==> config.mk <==
export PLATFORM = ihp-sg13g2
export DESIGN_NAME = leaf_elimination_iterative
export DESIGN_NICKNAME = d
export VERILOG_FILES = /design/src/rtl/leaf_elimination_iterative.sv
export SDC_FILE = /design/constraint.sdc
export NUM_CORES = 1
export LEC_CHECK = 0
export ABC_AREA = 1
export BUFFER_PORTS_ARGS = -buffer_cell sg13g2_buf_2
export CAP_MARGIN = 20
export CORE_ASPECT_RATIO = 0.7
export CORE_UTILIZATION = 25
export CTS_BUF_LIST = sg13g2_buf_2
export DETAILED_ROUTE_END_ITERATION = 6
export PLACE_DENSITY_LB_ADDON = 0.2
export SLEW_MARGIN = 25
export SYNTH_ARGS = -nofsm -noshare
export SYNTH_HDL_FRONTEND = slang
export SYNTH_SLANG_ARGS = --single-unit
==> constraint.sdc <==
create_clock -name clk -period 2.5 [get_ports clk]
set_input_delay 0.25 -clock clk [delete_from_list [all_inputs] [get_ports clk]]
set_output_delay 0.25 -clock clk [all_outputs]
set_load 0.02 [all_outputs]
==> src/rtl/leaf_elimination_iterative.sv <==
// Iterative leaf eliminator over the Boolean lattice of VARIABLES variables.
// Optional macro LEAF_ELIMINATION_STATS_EN adds the out_removed vertex-count port.
module leaf_elimination_iterative #(
    parameter int VARIABLES = 7,
    parameter int MAX_ITER  = 16,
    parameter int PW        = $clog2(MAX_ITER + 1)
) (
    input  logic                        clk,
    input  logic                        rst,
    input  logic                        in_valid,
    output logic                        in_ready,
    input  logic [(1<<VARIABLES)-1:0]   in_graph,
    input  logic [1:0]                  in_mode,
    output logic                        out_valid,
    input  logic                        out_ready,
    output logic [(1<<VARIABLES)-1:0]   out_graph,
    output logic [PW-1:0]               out_passes,
    output logic                        out_truncated
`ifdef LEAF_ELIMINATION_STATS_EN
    ,
    output logic [VARIABLES:0]          out_removed
`endif
);
    localparam int W = 1 << VARIABLES;

    localparam logic [1:0] IDLE = 2'd0;
    localparam logic [1:0] RUN  = 2'd1;
    localparam logic [1:0] DONE = 2'd2;

    logic [1:0]    state;
    logic [W-1:0]  work;
    logic          altMode;
    logic          dirUp;
    logic [PW-1:0] passCount;
    logic [1:0]    quietCount;
    logic          truncated;

    logic [W-1:0]  nextGraph;
    logic          changed;
    logic [PW-1:0] nextPass;
    logic [1:0]    nextQuiet;
    logic          fixpoint;
    logic          capHit;

    // One elimination pass; every vertex is judged against the unmodified input.
    function automatic logic [W-1:0] leafPass(input logic [W-1:0] g, input logic upDir);
        logic [W-1:0]         r;
        logic [VARIABLES-1:0] nb;
        logic [VARIABLES-1:0] self;
        int                   upCnt;
        int                   dnCnt;
        r = g;
        for (int i = 1; i < W - 1; i++) begin
            upCnt = 0;
            dnCnt = 0;
            self  = VARIABLES'(i);
            for (int b = 0; b < VARIABLES; b++) begin
                nb = VARIABLES'(i ^ (1 << b));
                if (((i >> b) & 1) != 0)
                    dnCnt += int'(g[nb]);
                else
                    upCnt += int'(g[nb]);
            end
            if (upDir) begin
                if (dnCnt == 1 && upCnt == 0)
                    r[self] = 1'b0;
            end else if (upCnt == 1 && dnCnt == 0) begin
                r[self] = 1'b0;
            end
        end
        return r;
    endfunction

`ifdef LEAF_ELIMINATION_STATS_EN
    logic [VARIABLES:0] inPop;
    logic [VARIABLES:0] removed;

    function automatic logic [VARIABLES:0] popCount(input logic [W-1:0] g);
        logic [VARIABLES:0] c;
        logic [W-1:0]       t;
        c = '0;
        t = g;
        for (int i = 0; i < W; i++) begin
            c = c + {{VARIABLES{1'b0}}, t[0]};
            t = t >> 1;
        end
        return c;
    endfunction

    always_ff @(posedge clk) begin
        if (rst) begin
            inPop   <= '0;
            removed <= '0;
        end else if (state == IDLE && in_valid) begin
            inPop <= popCount(in_graph);
        end else if (state == RUN && (fixpoint || capHit)) begin
            removed <= inPop - popCount(nextGraph);
        end
    end

    assign out_removed = removed;
`endif

    always_comb begin
        nextGraph = leafPass(work, dirUp);
        changed   = (nextGraph != work);
        nextPass  = passCount + PW'(1);
        nextQuiet = changed ? 2'd0 : quietCount + 2'd1;
        fixpoint  = altMode ? (nextQuiet == 2'd2) : !changed;
        capHit    = (nextPass == PW'(MAX_ITER));
    end

    always_ff @(posedge clk) begin
        if (rst) begin
            state      <= IDLE;
            work       <= '0;
            altMode    <= 1'b0;
            dirUp      <= 1'b0;
            passCount  <= '0;
            quietCount <= '0;
            truncated  <= 1'b0;
        end else begin
            case (state)
                IDLE: begin
                    if (in_valid) begin
                        work       <= in_graph;
                        altMode    <= in_mode[1];
                        dirUp      <= (in_mode == 2'd1);
                        passCount  <= '0;
                        quietCount <= '0;
                        truncated  <= 1'b0;
                        state      <= RUN;
                    end
                end
                RUN: begin
                    work       <= nextGraph;
                    passCount  <= nextPass;
                    quietCount <= nextQuiet;
                    if (altMode)
                        dirUp <= ~dirUp;
                    // A fixpoint reached on the capping pass is not a truncation.
                    if (fixpoint) begin
                        state <= DONE;
                    end else if (capHit) begin
                        state     <= DONE;
                        truncated <= 1'b1;
                    end
                end
                DONE: begin
                    if (out_ready)
                        state <= IDLE;
                end
                default: state <= IDLE;
            endcase
        end
    end

    assign in_ready      = (state == IDLE);
    assign out_valid     = (state == DONE);
    assign out_graph     = work;
    assign out_passes    = passCount;
    assign out_truncated = truncated;

endmodule
==> impl_metrics.csv, run 1 <==
group,metric,value,unit
setup_path,path_buf_inv,4,
timing,finalCriticalPeriod,2380,ps
detailed_routing,dr_wl_metal3,105,mm
clocking,cts_tree,"built",
die,io_pins,270,
timing,fanout_violations,1,
setup_path,reg2reg_to,"state[1]",
synth,synthFlopType,"dfrbpq_1",
power,switching_share,46.9,%
die,initial_core_util,25.2,%
global_routing,grt_max_degree,17,
synth,yosysSeqAreaShare,17.6,%
clocking,cts.clk_slew.worst_paths,100,ps
detailed_routing,wl_metal4,10.2,mm
setup_path,reg2reg_depth,20,
min_path,hold_class,"in -> reg",
clocking,root_buffer,"buf_2",
place,gp_congestion,0.628,
timing,fmax,420,MHz
detailed_routing,dr.first_iter.drc_count,2227,
synth,yosys-top-cells-count,"nand2_1 (954), nor2_1 (579), nand3_1 (370)",
setup_path,crit_fanout,8,
synth,syn_inst,3557,
detailed_routing,drc_errors,0,
layout,drive_gt1_share,15.4,%
synth,ys_warn_count,1,
timing,finalCritPeriodShare,95.3,%
die,row_count,87,
global_routing,grtUsageTotal,13.3,%
detailed_routing,drtPass1Iterations,5,
job,maxCapViolCount,0,
power,switchingPower,0.00466,W
layout,fillCellCount,11332,
detailed_routing,wire_per_inst,44.7,um
synth,syn_area_per_cell,11.0,um^2
clocking,cts_buffers,49,
timing,setup-tns-final,0,ps
timing,slew_viol_final,0,
setup_path,critPathTopFamily,"simple AND/OR/NAND/NOR gates",
power,peakVddDrop,7.18,mV
detailed_routing,num_vias,27362,
die,dieArea,186000,um^2
layout,area_delta_synth_final,11.9,%
timing,setup_viol,0,
min_path,hold_end,"out_graph[67]",
layout,fin_util,28.2,%
setup_path,end_kind,"flop",
die,chipWidth,507,um
synth,synth_top_area_share,17.7,%
setup_path,cp.required,2930,ps
layout,diodes,0,
setup_path,crit_path_start_kind,"flop",
synth,synth_area,39100,um^2
layout,final_area,43700,um^2
power,comb_power_share,52.5,%
min_path,hp-start,"in_graph[67]",
detailed_routing,drt-total-wl,195,mm
die,fp.dieH,366,um
clocking,clock_path_buffers,3,
timing,relSlewSlack,79.5,%
detailed_routing,vias_per_cell,6.26,
clocking,htreeDepth,5,
setup_path,cpPeakStageDelay,250,ps
die,core_area,155000,um^2
global_routing,grt_overflow,0,
timing,worst_pin_slew,514,ps
timing,timing.hold.ws,219,ps
setup_path,crit_arrival,2820,ps
synth,synth_cell_types,33,
timing,fin_skew,55.4,ps
power,pwr-share-clk,11.8,%
setup_path,cp_cell_sequence,"inv_8 -> buf_8 -> buf_2 -> buf_4 -> nor2_1 -> nand2_1 -> o21ai_1 -> nand3_1 -> nand2_1 -> nor2_1 -> nand2_1 -> nor2_1 -> nand2_2 -> nor2_2 -> nand2_2 -> nor2_2 -> nand3_1 -> nand2_2 -> nand3_1 -> a21oi_2",
power,p_int,0.00527,W
place,portBuffers,269,
setup_path,rrSetupSlack,120,ps
power,leakagePower,7040,nW
synth,post-synth-top-area-cell,"nand2_1",
clocking,clock-sinks,140,
run_status,status,"complete, but fails checks",
setup_path,critPathKind,"reg -> reg",
synth,ys_top_cells_by_area,"nand2_1 (18%), dfrbpq_1 (18%), nor2_1 (11%), nand3_1 (8.6%), buf_8 (8.4%)",
run_status,violations,"fanout limit",
setup_path,cp_slowest_cell,"dfrbpq_2",
clocking,clock_latency,600,ps
die,tap_cells,0,
place,dp_hpwl,169,mm
timing,rsz0062_at_grt,"no",
layout,fin_nets,4496,
global_routing,antenna_found_initial,1,
setup_path,reg2reg_from,"dirUp",
synth,yosysMostFrequentCell,"nand2_1",
power,seqPwrFrac,35.7,%
place,placed_cell_area,41000,um^2
layout,multi_input_comb_area,25000,um^2
detailed_routing,ant_nets,0,
min_path,whs_path_depth,4,
global_routing,grt_first_pass_wirelength,256,mm
global_routing,grt_pass1_vias,26992,
synth,ys_seq_elements,140,
detailed_routing,wl_metal2,74.3,mm
layout,seq_area,6870,um^2
power,power_density,227,nW/um^2
timing,finalHoldViolations,0,
layout make-up:
type	instances	area share, %
Sequential cell	140	15.7
Tie cell	140	2.32
Timing Repair Buffer	921	20.4
Multi-Input combinational cell	2888	57.2
Clock inverter	12	0.149
Clock buffer	49	1.02
Inverter	222	3.27
per-stage QoR:
step	setup WS [ps]	total power, W	instances
3_5_place_dp	41.9	0.00847	4175
5_1_grt	1.03	0.0104	4372
6_report	116	0.00994	4372
3_3_place_gp	34.4	0.00848	4175
2_1_floorplan	840	0.00674	3696
4_1_cts	2.98	0.00972	4369
flip-flops by register name, summed over array words and instances, names as in the netlist:
name,flops
dirUp,1
state,2
altMode,1
out_truncated,1
out_passes,5
out_graph,128
quietCount,2
tightest hold or removal path, delay by kind of cell:
kind,cells,cell delay [ps]
buf+inv,2,440
compound gates,1,60
simple gates,1,30
power groups by stage:
stage          Combinational (W)  Clock (W)  Sequential (W)
2_1_floorplan            0.00326          0         0.00347
3_3_place_gp             0.00488          0         0.00360
3_5_place_dp             0.00486          0         0.00360
4_1_cts                  0.00501    0.00117         0.00354
5_1_grt                  0.00552    0.00129         0.00356
6_report                 0.00522    0.00117         0.00355
cells by family after synthesis:
| group | Yosys count | share of synthesized area [%] |
|---|---|---|
| xor gates and xnor gates | 177 | 6.58 |
| DFF | 140 | 17.6 |
| and+or+nand+nor | 2283 | 46.9 |
| buffers and inverters | 528 | 18.5 |
| other | 1 | 0.0186 |
| AOI/OAI and AO/OA | 428 | 10.4 |
timing repair:
| action | 4_1_cts | 5_1_grt |
|---|---|---|
| resized for setup | 0 | 11 |
| endpoints found under the setup margin | 0 | 5 |
| endpoints found under the hold margin | 132 | 0 |
| setup buffers | 0 | 3 |
| hold buffers | 133 | 0 |
cell usage in the layout, fill, tap and decap left out, types with 10 or more instances in the layout:
master / netlist / routed
nor2_2: 60 / 61
buf_4: 53 / 19
tiehi: 1 / 140
nand3b_1: 12 / 12
nor2_1: 579 / 578
buf_8: 139 / 14
inv_4: 23 / 23
nand2_1: 954 / 953
nor3_2: 10 / 10
nand2_2: 84 / 85
inv_1: 159 / 171
a22oi_1: 86 / 86
nand3_1: 370 / 370
dlygate4sd3_1: 0 / 133
buf_1: 51 / 393
dfrbpq_1: 140 / 136
nor2b_1: 44 / 44
xor2_1: 37 / 37
inv_2: 38 / 38
xnor2_1: 140 / 140
nand2b_1: 37 / 37
a21oi_1: 192 / 192
o21ai_1: 141 / 141
nor3_1: 117 / 117
buf_2: 41 / 411
layer usage:
| layer | part of all wire, % | track usage, % | vias up |
|---|---|---|---|
| Metal4 | 5.2 | 0.548 | 204 |
| Metal1 | - | - | 12888 |
| Metal3 | 54 | 26.5 | 1327 |
| Metal5 | 3.0 | 1.09 | - |
| Metal2 | 38 | 24.6 | 12943 |
how the worst max path moves through the flow:
| stage | startpoint | end | slack [ps] | depth (start not counted) |
|---|---|---|---|---|
| finish | dirUp | state[1] | 120 | 20 |
| global route | out_graph[12] | state[1] | 1 | 19 |
| CTS | out_graph[97] | state[1] | 3 | 17 |
| detailed placement | out_graph[97] | state[1] | 40 | 17 |
| global placement | out_graph[97] | state[1] | 30 | 17 |
| floorplan | out_graph[24] | state[1] | 840 | 18 |
No activity file was read; power rests on OpenSTA's default activity.
==> inputs of run 2 (changes only) <==
- RECOVER_POWER: not set -> 25
==> impl_metrics.csv, run 2 (synthesis gave the netlist of run 1 again) <==
group,metric,value,unit
global_routing,antenna_found_initial,1,
timing,slew_viol_final,0,
clocking,root_buffer,"buf_2",
layout,multi_input_comb_area,25000,um^2
power,pwr-share-clk,11.7,%
layout,final_common_cell,"nand2_1",
clocking,cts_tree,"built",
clocking,clock_path_buffers,3,
timing,fanout_violations,1,
detailed_routing,drt-total-wl,196,mm
timing,finalCritPeriodShare,95.1,%
power,switching_share,46.6,%
layout,diodes,0,
place,pre_cts_slack,41.9,ps
timing,worst_slack,121,ps
detailed_routing,vias_per_cell,6.27,
power,leakagePower,7050,nW
detailed_routing,num_vias,27414,
die,tap_cells,0,
clocking,clock_latency,600,ps
clocking,cts.clk_slew.worst_paths,110,ps
setup_path,critPathKind,"reg -> reg",
die,dieArea,186000,um^2
layout,drive_gt1_share,14.0,%
layout,area_delta_synth_final,11.6,%
timing,fin_skew,59.2,ps
die,core_area,155000,um^2
power,seqPwrFrac,36.0,%
timing,fmax,420,MHz
timing,timing.hold.ws,217,ps
power,p_int,0.00525,W
power,power_density,226,nW/um^2
timing,relSlewSlack,79.8,%
place,placed_cell_area,41000,um^2
job,maxCapViolCount,0,
clocking,htreeDepth,5,
layout,layout_common_cells,"nand2_1 (953), nor2_1 (578), buf_1 (457)",
die,io_pins,270,
timing,worst_pin_slew,507,ps
run_status,violations,"DRC, fanout limit",
detailed_routing,wl_metal4,11.3,mm
place,gp_congestion,0.628,
setup_path,crit_path_start_kind,"flop",
setup_path,crit_fanout,8,
global_routing,grt_first_pass_wirelength,256,mm
place,portBuffers,269,
min_path,hold_class,"in -> reg",
run_status,status,"complete, but fails checks",
timing,setup_viol,0,
die,fp.dieH,366,um
layout,largest_register_ffs,128,
setup_path,cp.required,2940,ps
detailed_routing,dr_wl_metal3,105,mm
detailed_routing,ant_nets,0,
power,comb_power_share,52.3,%
global_routing,grt_overflow,0,
detailed_routing,drc_errors,6,
power,peakVddDrop,7.17,mV
setup_path,crit_arrival,2810,ps
clocking,clock-sinks,140,
die,chipWidth,507,um
detailed_routing,wire_per_inst,44.7,um
power,switchingPower,0.00459,W
timing,setup-tns-final,0,ps
layout,fillCellCount,11354,
layout,fin_nets,4496,
setup_path,end_kind,"flop",
detailed_routing,dr.first_iter.drc_count,2238,
place,dp_hpwl,169,mm
global_routing,grtUsageTotal,13.3,%
detailed_routing,drtPass1Iterations,7,
clocking,cts_buffers,49,
layout,final_area,43600,um^2
global_routing,grt_max_degree,17,
layout,seq_area,6870,um^2
timing,finalHoldViolations,0,
timing,rsz0062_at_grt,"no",
timing,finalCriticalPeriod,2380,ps
die,initial_core_util,25.2,%
global_routing,grt_pass1_vias,26992,
detailed_routing,wl_metal2,73.1,mm
die,row_count,87,
==> run 2: layer usage <==
layer   track usage [%]  vias up  part of all wire, %
Metal3             26.5     1352                   54
Metal1                -    12893                    -
Metal2             24.6    12948                   37
Metal5             1.09        -                  2.9
Metal4            0.548      221                  5.8
==> run 2: path summary, 6_finish.rpt <==
kind                            slack, ps             to  cells past startpoint          start
worst max register to register        120       state[1]                     19  out_graph[45]
worst max-delay path                  120       state[1]                     19  out_graph[45]
worst min-delay path                  220  out_graph[38]                      4   in_graph[38]
worst min register to register        290  out_passes[4]                      1  out_passes[4]
==> run 2: metrics by stage <==
step                      std cells  total power [W]  utilization (%)
after global placement         4175          0.00848             26.4
final                          4372          0.00985             28.1
after CTS                      4369          0.00972             28.1
after detailed placement       4175          0.00847             26.4
after global routing           4372           0.0104             28.1
after floorplan                3696          0.00674                -
==> run 2: worst max-delay path, stage by stage, from the launching register on <==
cell      delay [ps]
dfrbpq_1         410
nand2_1          420
nand2_1          100
nand2_1           60
nand2_1           40
nand2_1           70
nand3_1           50
nand2_1           60
nor2_1            90
buf_2            110
nand2_1           70
nor2_2            60
nand2_1           70
nor2_2            80
nand2_2           80
nor2_2            90
nand3_1          130
nand2_2           60
nand3_1           90
a21oi_2           70
==> run 2: cell type report <==
type / instances / area share (%)
clock buffer: 49 / 1.02
clock inverter: 12 / 0.150
inverter: 222 / 3.27
multi-input combinational: 2888 / 57.3
sequential: 140 / 15.7
tie: 140 / 2.33
timing repair buffer: 921 / 20.2
==> run 2: what timing repair did <==
action                                  in CTS  in global routing
hold endpoints to repair                   132                  0
endpoints found under the setup margin       0                  5
gates resized for setup                      0                 11
hold buffers                               133                  0
setup buffers                                0                  3
==> run 2: power by group through the flow <==
| stage | sequential [W] | combinational (W) | clock (W) |
|---|---|---|---|
| 6_report | 0.00355 | 0.00515 | 0.00115 |
| 5_1_grt | 0.00356 | 0.00550 | 0.00129 |
| 4_1_cts | 0.00354 | 0.00501 | 0.00117 |
| 3_5_place_dp | 0.00360 | 0.00486 | 0 |
| 3_3_place_gp | 0.00360 | 0.00488 | 0 |
| 2_1_floorplan | 0.00347 | 0.00326 | 0 |
==> inputs of run 3 (changes only) <==
- CORE_UTILIZATION: 25 -> 35
==> impl_metrics.csv, run 3 (synthesis gave the netlist of run 1 again) <==
group,metric,value,unit
clocking,clock-sinks,140,
setup_path,cpPeakStageDelay,220,ps
setup_path,crit_path_start_kind,"flop",
run_status,violations,"DRC, fanout limit",
global_routing,grt_pass1_vias,26199,
layout,final_common_cell,"nand2_1",
global_routing,top_usage_layer,"Metal2",
die,io_pins,270,
timing,slew_viol_final,0,
setup_path,path_depth,19,
global_routing,grt_use_metal2,32.3,%
layout,area_delta_synth_final,9.85,%
setup_path,rrSetupSlack,140,ps
clocking,htreeDepth,5,
layout,fin_nets,4423,
detailed_routing,ant_nets,0,
setup_path,path_buf_inv,1,
min_path,hold_class,"in -> reg",
global_routing,gr-usage-metal3,29.8,%
setup_path,end_kind,"flop",
setup_path,cp_cell_sequence,"buf_2 -> nand2_1 -> nand2_2 -> nand2_1 -> nand2_1 -> nand2_1 -> nand3_1 -> nand2_1 -> nor2_1 -> nand2_1 -> nor2_2 -> nand2_1 -> nor2_2 -> nand2_2 -> nor2_2 -> nand3_1 -> nand2_2 -> nand3_1 -> a21oi_2",
global_routing,grtUsageTotal,16.1,%
place,dp_hpwl,148,mm
setup_path,critPathKind,"reg -> reg",
detailed_routing,drc_errors,2,
timing,worst_slack,136,ps
global_routing,grt_max_degree,17,
power,peakVddDrop,11.8,mV
timing,setup_viol,0,
timing,setup-tns-final,0,ps
setup_path,cp_slowest_cell,"dfrbpq_1",
setup_path,cp.required,2930,ps
timing,relSlewSlack,84.0,%
timing,finalHoldViolations,0,
run_status,status,"complete, but fails checks",
setup_path,crit_fanout,8,
timing,fmax,423,MHz
layout,drive_gt1_share,13.3,%
die,core_area,110000,um^2
place,gp_congestion,0.684,
clocking,clock_path_buffers,3,
global_routing,grtUsagemetal4,0.681,%
detailed_routing,num_vias,27643,
detailed_routing,wire_per_inst,40.3,um
timing,fanout_violations,1,
detailed_routing,drtPass1Iterations,7,
setup_path,reg2reg_from,"out_graph[74]",
place,portBuffers,269,
job,maxCapViolCount,0,
clocking,root_buffer,"buf_2",
setup_path,critPathTopFamily,"simple AND/OR/NAND/NOR gates",
detailed_routing,dr.first_iter.drc_count,2883,
setup_path,reg2reg_depth,19,
power,leakagePower,4300,nW
power,power_density,223,nW/um^2
layout,layout_common_cells,"nand2_1 (950), nor2_1 (577), buf_1 (429)",
clocking,cts.clk_slew.worst_paths,80,ps
global_routing,antenna_found_initial,1,
die,dieArea,137000,um^2
setup_path,reg2reg_to,"state[1]",
clocking,clock_latency,580,ps
timing,finalCriticalPeriod,2360,ps
clocking,cts_buffers,49,
die,row_count,73,
layout,largest_register_ffs,128,
die,fp.dieH,315,um
layout,fillCellCount,7646,
global_routing,grt_overflow,0,
layout,fin_util,39.0,%
die,tap_cells,0,
setup_path,crit_arrival,2790,ps
layout,diodes,0,
clocking,cts_tree,"built",
global_routing,grt_first_pass_wirelength,232,mm
detailed_routing,vias_per_cell,6.43,
timing,worst_pin_slew,400,ps
detailed_routing,drt-total-wl,173,mm
timing,finalCritPeriodShare,94.6,%
setup_path,endpoint,"state[1]",
timing,rsz0062_at_grt,"no",
timing,fin_skew,45.0,ps
place,pre_cts_slack,-273,ps
die,chipWidth,434,um
timing,timing.hold.ws,158,ps
die,initial_core_util,35.5,%
setup_path,crit_start,"out_graph[74]",
setup_path,crit_top_cell,"nand2_1",
[run 3: changes by cell type in the layout (fill, tap and decap cells not counted), sizes merged]
cell,before,now
buf,837,764
[run 3: metrics by stage]
stage / total power [W] / instance area (um^2) / cells
after detailed placement: 0.00817 / 40300 / 4105
after CTS: 0.00938 / 43000 / 4298
after floorplan: 0.00674 / 40100 / 3696
after global routing: 0.0100 / 42900 / 4299
final: 0.00957 / 42900 / 4299
after global placement: 0.00817 / 40300 / 4103
[run 3: area by class of cell]
cell class                      instances  area (um^2)  share of cell area, %
Sequential cell                       140         6860                   16.0
Inverter                              222         1430                   3.33
Clock inverter                         12         65.3                  0.152
Timing Repair Buffer                  848         8070                   18.8
Multi-Input combinational cell       2888        25000                   58.3
Tie cell                              140         1020                   2.37
Clock buffer                           49          445                   1.04
[run 3: tightest hold or removal path, delay by kind of cell]
family	cells	cell delay, ps
buffers and inverters	2	350
AO/OA/AOI/OAI	1	60
[run 3: worst min-delay path by stage]
| stage | from | to | slack, ps | cells after the start |
|---|---|---|---|---|
| after global placement | out_passes[4] | out_passes[4] | 280 | 1 |
| after detailed placement | out_passes[4] | out_passes[4] | 280 | 1 |
| final | rst | out_graph[95] | 160 | 3 |
| after floorplan | altMode | altMode | 280 | 2 |
| after CTS | rst | out_graph[99] | 110 | 4 |
| after global routing | rst | out_graph[108] | 80 | 3 |
[run 3: layer usage]
layer,wire (um),up-vias
Metal5,6070,-
Metal4,15100,266
Metal3,86700,1841
Metal2,65400,12782
Metal1,-,12754
[run 3: repair_timing]
item,4_1_cts,5_1_grt
hold buffers,133,0
hold endpoints to repair,132,0
setup endpoints to repair,5,5
pin swaps,0,2
resized for setup,3,18
setup buffers,0,1
[run 3: where the power goes]
group | internal (W) | switching [W]
Combinational | 0.00155 | 0.00337
Clock | 0.000405 | 0.000696
Sequential | 0.00324 | 0.000306
Total | 0.00519 | 0.00437
